$ cat config.mk
export PLATFORM = asap7
export DESIGN_NAME = irq_line_conditioner
export DESIGN_NICKNAME = d
export VERILOG_FILES = /design/src/rtl/irq_cond_pkg.sv /design/src/rtl/irq_line_filter.sv /design/src/rtl/irq_line_conditioner.sv
export SDC_FILE = /design/constraint.sdc
export NUM_CORES = 1
export LEC_CHECK = 0
export ABC_AREA = 1
export ABC_CLOCK_PERIOD_IN_PS = 170
export BUFFER_PORTS_ARGS = -buffer_cell BUFx4_ASAP7_75t_R
export CAP_MARGIN = 10
export CELL_PAD_IN_SITES_DETAIL_PLACEMENT = 1
export CELL_PAD_IN_SITES_GLOBAL_PLACEMENT = 1
export CORE_UTILIZATION = 35
export CORNER = TC
export DETAILED_ROUTE_END_ITERATION = 8
export PLACE_DENSITY_LB_ADDON = 0.1
export SLEW_MARGIN = 40
export SYNTH_ARGS = -nofsm -noshare
export SYNTH_HDL_FRONTEND = slang
export SYNTH_SLANG_ARGS = --single-unit
export TNS_END_PERCENT = 20
$ cat constraint.sdc
# times in ps, capacitances in fF
create_clock -name clock -period 170 [get_ports clock]
set_input_delay 17 -clock clock [delete_from_list [all_inputs] [get_ports clock]]
set_output_delay 17 -clock clock [all_outputs]
set_load 10 [all_outputs]
$ cat src/rtl/irq_cond_pkg.sv
// Shared constants, mode encodings and sizing helpers for the interrupt line conditioner.
package irq_cond_pkg;

  localparam int MAX_SYNC_STAGES = 4;

  typedef enum logic {
    IRQ_MODE_LEVEL = 1'b0,
    IRQ_MODE_EDGE  = 1'b1
  } irq_mode_e;

  // A filter of N cycles counts 0..N-1; one spare bit keeps the compare simple.
  function automatic int cnt_width(input int filter);
    if (filter <= 1) begin
      return 1;
    end else begin
      return $clog2(filter) + 1;
    end
  endfunction

endpackage

$ cat src/rtl/irq_line_filter.sv
// One interrupt line: synchroniser chain followed by a debounce filter.
// Produces the accepted level f_o and a one-cycle-early rise indication rise_o.
module irq_line_filter
  import irq_cond_pkg::*;
#(
  parameter int SYNC_STAGES   = 2,
  parameter int FILTER_CYCLES = 4
) (
  input  logic clock,
  input  logic reset_n,
  input  logic irq_async_i,
  output logic f_o,
  output logic rise_o
);

  logic [SYNC_STAGES-1:0] sync_q;
  logic [SYNC_STAGES-1:0] sync_d;
  logic                   s_s;

  // Plain shift chain: no logic may sit between synchroniser flops.
  always_comb begin
    sync_d = {sync_q[SYNC_STAGES-2:0], irq_async_i};
  end

  // Synchroniser state register.
  always_ff @(posedge clock) begin
    if (!reset_n) begin
      sync_q <= '0;
    end else begin
      sync_q <= sync_d;
    end
  end

  assign s_s = sync_q[SYNC_STAGES-1];

  if (FILTER_CYCLES == 0) begin : g_bypass
    assign f_o    = s_s;
    assign rise_o = sync_d[SYNC_STAGES-1] & ~s_s;
  end else begin : g_filter
    localparam int             CW       = cnt_width(FILTER_CYCLES);
    localparam logic [CW-1:0]  CNT_LAST = CW'(FILTER_CYCLES - 1);

    logic [CW-1:0] cnt_q;
    logic [CW-1:0] cnt_d;
    logic          f_q;
    logic          f_d;

    // Accept a new level only after it has differed for FILTER_CYCLES edges in a row.
    always_comb begin
      f_d   = f_q;
      cnt_d = '0;
      if (s_s != f_q) begin
        if (cnt_q == CNT_LAST) begin
          f_d   = s_s;
          cnt_d = '0;
        end else begin
          cnt_d = cnt_q + CW'(1);
        end
      end else begin
        cnt_d = '0;
      end
    end

    // Filter state register.
    always_ff @(posedge clock) begin
      if (!reset_n) begin
        cnt_q <= '0;
        f_q   <= 1'b0;
      end else begin
        cnt_q <= cnt_d;
        f_q   <= f_d;
      end
    end

    assign f_o    = f_q;
    assign rise_o = f_d & ~f_q;
  end

endmodule

$ cat src/rtl/irq_line_conditioner.sv
// Conditions asynchronous interrupt lines: per-line sync/debounce, level or rising-edge
// capture with pending latch, enable masking; all outputs registered for the relay stage.
module irq_line_conditioner
  import irq_cond_pkg::*;
#(
  parameter int NUM_IRQ       = 2,
  parameter int SYNC_STAGES   = 2,
  parameter int FILTER_CYCLES = 4,
  parameter     EDGE_MASK     = 2'b00
) (
  input  logic               clock,
  input  logic               reset_n,
  input  logic [NUM_IRQ-1:0] irq_async_i,
  input  logic [NUM_IRQ-1:0] irq_en_i,
  input  logic [NUM_IRQ-1:0] irq_clr_i,
  output logic [NUM_IRQ-1:0] irq_o,
  output logic               irq_any_o
);

  localparam logic [NUM_IRQ-1:0] EDGE_LINES = NUM_IRQ'(EDGE_MASK);

  if ((SYNC_STAGES < 2) || (SYNC_STAGES > MAX_SYNC_STAGES)) begin : g_bad_sync
    $error("irq_line_conditioner: SYNC_STAGES must be in 2..4");
  end
  if ($bits(EDGE_MASK) != NUM_IRQ) begin : g_bad_mask
    $error("irq_line_conditioner: EDGE_MASK width must equal NUM_IRQ");
  end

  logic [NUM_IRQ-1:0] f_s;
  logic [NUM_IRQ-1:0] rise_s;
  logic [NUM_IRQ-1:0] pend_q;
  logic [NUM_IRQ-1:0] pend_d;
  logic [NUM_IRQ-1:0] irq_q;
  logic [NUM_IRQ-1:0] irq_d;
  logic               irq_any_q;
  logic               irq_any_d;

  for (genvar i = 0; i < NUM_IRQ; i++) begin : g_line
    irq_line_filter #(
      .SYNC_STAGES  (SYNC_STAGES),
      .FILTER_CYCLES(FILTER_CYCLES)
    ) u_filter (
      .clock      (clock),
      .reset_n    (reset_n),
      .irq_async_i(irq_async_i[i]),
      .f_o        (f_s[i]),
      .rise_o     (rise_s[i])
    );
  end

  // Pending capture and masking; a rise on the same edge as a clear wins.
  always_comb begin
    pend_d = '0;
    irq_d  = '0;
    for (int i = 0; i < NUM_IRQ; i++) begin
      if (EDGE_LINES[i] == IRQ_MODE_EDGE) begin
        pend_d[i] = (pend_q[i] & ~irq_clr_i[i]) | (rise_s[i] & irq_en_i[i]);
        irq_d[i]  = pend_d[i] & irq_en_i[i];
      end else begin
        pend_d[i] = 1'b0;
        irq_d[i]  = f_s[i] & irq_en_i[i];
      end
    end
    irq_any_d = |irq_d;
  end

  // Pending latches and output registers.
  always_ff @(posedge clock) begin
    if (!reset_n) begin
      pend_q    <= '0;
      irq_q     <= '0;
      irq_any_q <= 1'b0;
    end else begin
      pend_q    <= pend_d;
      irq_q     <= irq_d;
      irq_any_q <= irq_any_d;
    end
  end

  assign irq_o     = irq_q;
  assign irq_any_o = irq_any_q;

endmodule

* After elaboration in Yosys (flattened, before gate mapping)
Index checks and enable logic that the tools add are counted.
** Word-level totals
- Word-level logic and storage cells :: 24
- Input bits :: 8
- Flip-flop bits (word level) :: 15
** Operators by class
- Reductions and logical operators :: 5
- Add/sub/neg operators :: 2
- Eq/ne operators :: 4
- Bitwise gates (word level) :: 5
** Operator list (number)
- $add A3 B1 Y3 const B :: 2
- $eq A3 B2 Y1 const B :: 2
- $reduce_or A3 Y1 :: 2
- $reduce_and A2 Y1 :: 2
- $not A1 Y1 :: 3
- $and A1 B1 Y1 :: 2
- $ne A1 B1 Y1 :: 2
- $reduce_or A2 Y1 :: 1

* Logic depth before layout (Yosys ltp)
- Depth after elaboration :: 3
- Mapped depth :: 4
- Gate-level depth less buffers :: 4

* By module
From an unflattened synthesis, not the netlist that was laid out.
** Unflattened totals
- Cell total of the unflattened synthesis :: 58
- Area, all modules :: 8.500 um^2
** Modules (own cells, without submodules)
- irq_line_filter :: sequential area each 1.750 um^2, cells each 23, times used 2, area each 3.426 um^2
- irq_line_conditioner :: sequential area each 0.875 um^2, cells each 12, times used 1, area each 1.648 um^2

* Worst setup path before layout
OpenSTA, ideal clock, no wires.
- Kind :: reg2reg
- Start point :: register g_line[0].u_filter.g_filter.cnt_q[0]
- End point :: register g_line[0].u_filter.g_filter.f_q
- Period minus slack after synthesis :: 142.5 ps
- Stages on the path, launching flop included :: 5
- Path buffers :: 0
- Path slack :: 27.5 ps
- Required time :: 149.7 ps
- Data arrival time :: 122.2 ps
- Cells stage by stage :: DFFHQNx1 > NOR2x1 > NAND2x1 > AND2x2 > NOR2x2
** Between the ends
- Cells in the longest elaborated chain, start to end :: 2
** RTL lines
- start, declared :: line irq_line_filter.sv:43 : logic [CW-1:0] cnt_q;
- start signal, assigned :: line irq_line_filter.sv:70 : cnt_q <= cnt_d;
- $eq A3 B2 Y1 :: line irq_line_filter.sv:53 : if (cnt_q == CNT_LAST) begin
- $reduce_and A2 Y1 (no source line)
- end signal, assigned :: line irq_line_filter.sv:68 : f_q <= 1'b0;
- end signal, assigned :: line irq_line_filter.sv:71 : f_q <= f_d;
- end, declared :: line irq_line_filter.sv:45 : logic f_q;
Every way passes these cells.
A chain may end at the register's enable or synchronous reset.

* Worst setup path in the final report
- Start point :: register irq_any_q, in the netlist irq_any_o
- End point :: output port irq_any_o
** RTL lines
- start, declared :: line irq_line_conditioner.sv:35 : logic irq_any_q;
- start signal, assigned :: line irq_line_conditioner.sv:76 : irq_any_q <= irq_any_d;
- end, declared :: line irq_line_conditioner.sv:17 : output logic irq_any_o
No word-level cell between the ends.

==> metrics.cfg <==
[status]
status=finished clean

[critical_path]
reg2reg_setup_slack_ps=26
crit_path_start_kind=flip-flop
crit_chain=INVx1 > BUFx4
critPathArrivalTime_ps=141
critPathMaxStageDelay_ps=53
crit_family=flip-flops
worstSetupPathType=flip-flop to output port
endpoint_kind=output port
path_buf_inv=2
cp.required_ps=153
cp_max_fo=1
slowest_stage=DFFHQNx1

[die]
die-width_um=6.85
dieArea_um2=46.9
chipHeight_um=6.85
start_util_pct=37.3
core_area_um2=22.1
pin_count=11
row_count=17

[power]
p_sw_share_pct=22.2
power_density_mw_per_mm2=16700
p_comb_share_pct=6.2
intPower_w=0.000135
ir_drop_mv=4.23
power_leakage_nw=8.52
seqPwrFrac_pct=61.4
clkPwrFrac_pct=32.4
power_switching_w=0.0000386

[global_route]
grt_max_degree=10
grt_pass1_wl_um=167
overflow=0
grt.total_usage_pct=2.95
grt_pass1_vias=402

[place]
port_buffers=8
place.gp.congestion=0.467
hpwl_um=73.4

[layout]
syn2layout_area_growth_pct=26.2
fillers=149
diodes=0
layout-drive-gt1-share_pct=37.1
fin_util_pct=47.1
nets=79

[cts]
cts_buffers=3
cts_tree=built
post_cts.repair.setup_buffers=0
root_buffer=BUFx2
clk_latency_ps=42
h-tree-depth=1
clock_path_buffers=2
clk_pin_slew_ps=27
cts_sinks=15

[timing]
fmax_mhz=6350
slew_violations=0
finalSetupTns_ps=0
max_slew_margin_pct=87.1
worst_pin_slew_ps=41.3
rsz0062_at_grt=no
hold_viol=0
post-route-min-period_ps=158
clock_skew_ps=1.92
timing.hold.ws_ps=5.77
fin_crit_sh_pct=92.7
setup_viol=0

[synth]
syn_area_per_cell_um2=0.145
synth.top_cell.area_share_pct=53.1
synth_nets=65
ys_types=13
ys_seq_area_share_pct=53.1
synthCells=57
ys_warn_count=1
yosys-top-cells-area=DFFHQNx1 (53%), NOR2x1 (9.6%), AND2x2 (6.4%), NOR2x2 (5.3%), NAND2x1 (4.2%)
netlist_area_um2=8.24
ys_seq_elements=15
synth_top_area_cell=DFFHQNx1

[route]
vias=410
routed_wl_um=93
drtPass1Iterations=3
ant_nets=0
drc_errors=0
drt_iter0_drc=4
wl_per_cell_um=0.894
via_per_inst=3.94

[run]
cap_violations=0

[hold_path]
holdCritPathClass=primary input to flip-flop

-- timing repair --
action / CTS / global route
endpoints found under the hold margin: 2 / 0
resized for setup: 0 / 0
hold buffers: 2 / 0
-- Yosys cell counts --
cell,number
AND3x1,2
XOR2x1,2
NOR2x1,9
AND2x2,6
INVx2,3
NOR2x2,3
INVx1,7
DFFHQNx1,15
BUFx3,1
NAND2x1,4
AOI21x1,1
NAND3x1,2
OAI21x1,2
-- power groups by stage --
stage	clock, W	combinational, W	sequential [W]
finish	0.0000562	0.0000107	0.000106
global route	0.0000622	0.0000112	0.000106
CTS	0.0000586	0.0000109	0.000106
detailed placement	0	0.0000101	0.000111
global placement	0	0.0000101	0.000111
floorplan	0	0.00000695	0.000111
-- sequential cells by signal, indices dropped and copies added (netlist names) --
signal	flops
g_line.u_filter.g_filter.cnt_q	6
irq_any_o	1
irq_o	2
g_line.u_filter.f_o	2
g_line.u_filter.sync_q	4
-- worst min-delay path: stages --
cell and delay [ps]:
BUFx4 22, NAND2x1 16, AOI21x1 10
-- final cells by class --
class | instances | area [um2] | share of cell area (%)
clock buffers | 4 | 0.292 | 2.81
repair buffers | 10 | 0.962 | 9.26
multi-input cells | 31 | 3.30 | 31.7
inverters | 10 | 0.481 | 4.63
flip-flops and latches | 15 | 4.37 | 42.1
well taps | 34 | 0.991 | 9.54
-- cell usage in the layout, fill, tap and decap left out, drive strengths merged --
cell type / instances
DFFHQN: 15
BUF: 14
NOR2: 12
INV: 10
AND2: 6
NAND2: 4
OAI21: 2
XOR2: 2
NAND3: 2
AND3: 2
AOI21: 1
-- cell families after synthesis --
kind of cell              after synthesis  share of synthesized area (%)
DFF                                    15                           53.1
and+or+nand+nor                        26                           31.5
AOI/OAI and AO/OA                       3                           4.25
buffers and inverters                  11                           6.90
xor gates and xnor gates                2                           4.25
-- worst paths after layout --
check                                 end                                 start  cells after the start
max                             irq_any_o                             irq_any_o                      2
min                             irq_any_o                           irq_en_i[1]                      3
max reg2reg        g_line[1].u_filter.f_o  g_line[1].u_filter.g_filter.cnt_q[0]                      4
min reg2reg  g_line[0].u_filter.sync_q[1]          g_line[0].u_filter.sync_q[0]                      1
-- per-stage QoR --
stage,instances,power (W),worst slack (ps),area (um2)
6_report,104,0.000173,12.4,10.4
5_1_grt,104,0.000180,4.90,10.4
4_1_cts,104,0.000176,10.2,10.4
3_5_place_dp,98,0.000121,22.6,9.96
3_3_place_gp,98,0.000121,23.6,9.96
2_1_floorplan,57,0.000118,27.5,8.24
-- per-layer routing --
| layer | vias up | wire, um | track usage (%) |
|---|---|---|---|
| M7 | - | 0 | 0 |
| M6 | 0 | 0 | 0 |
| M5 | 0 | 4 | 2.36 |
| M4 | 5 | 6 | 1.80 |
| M3 | 16 | 32 | 3.67 |
| M2 | 200 | 49 | 7.14 |
| M1 | 189 | - | - |
(Power assumes the default switching activity.)
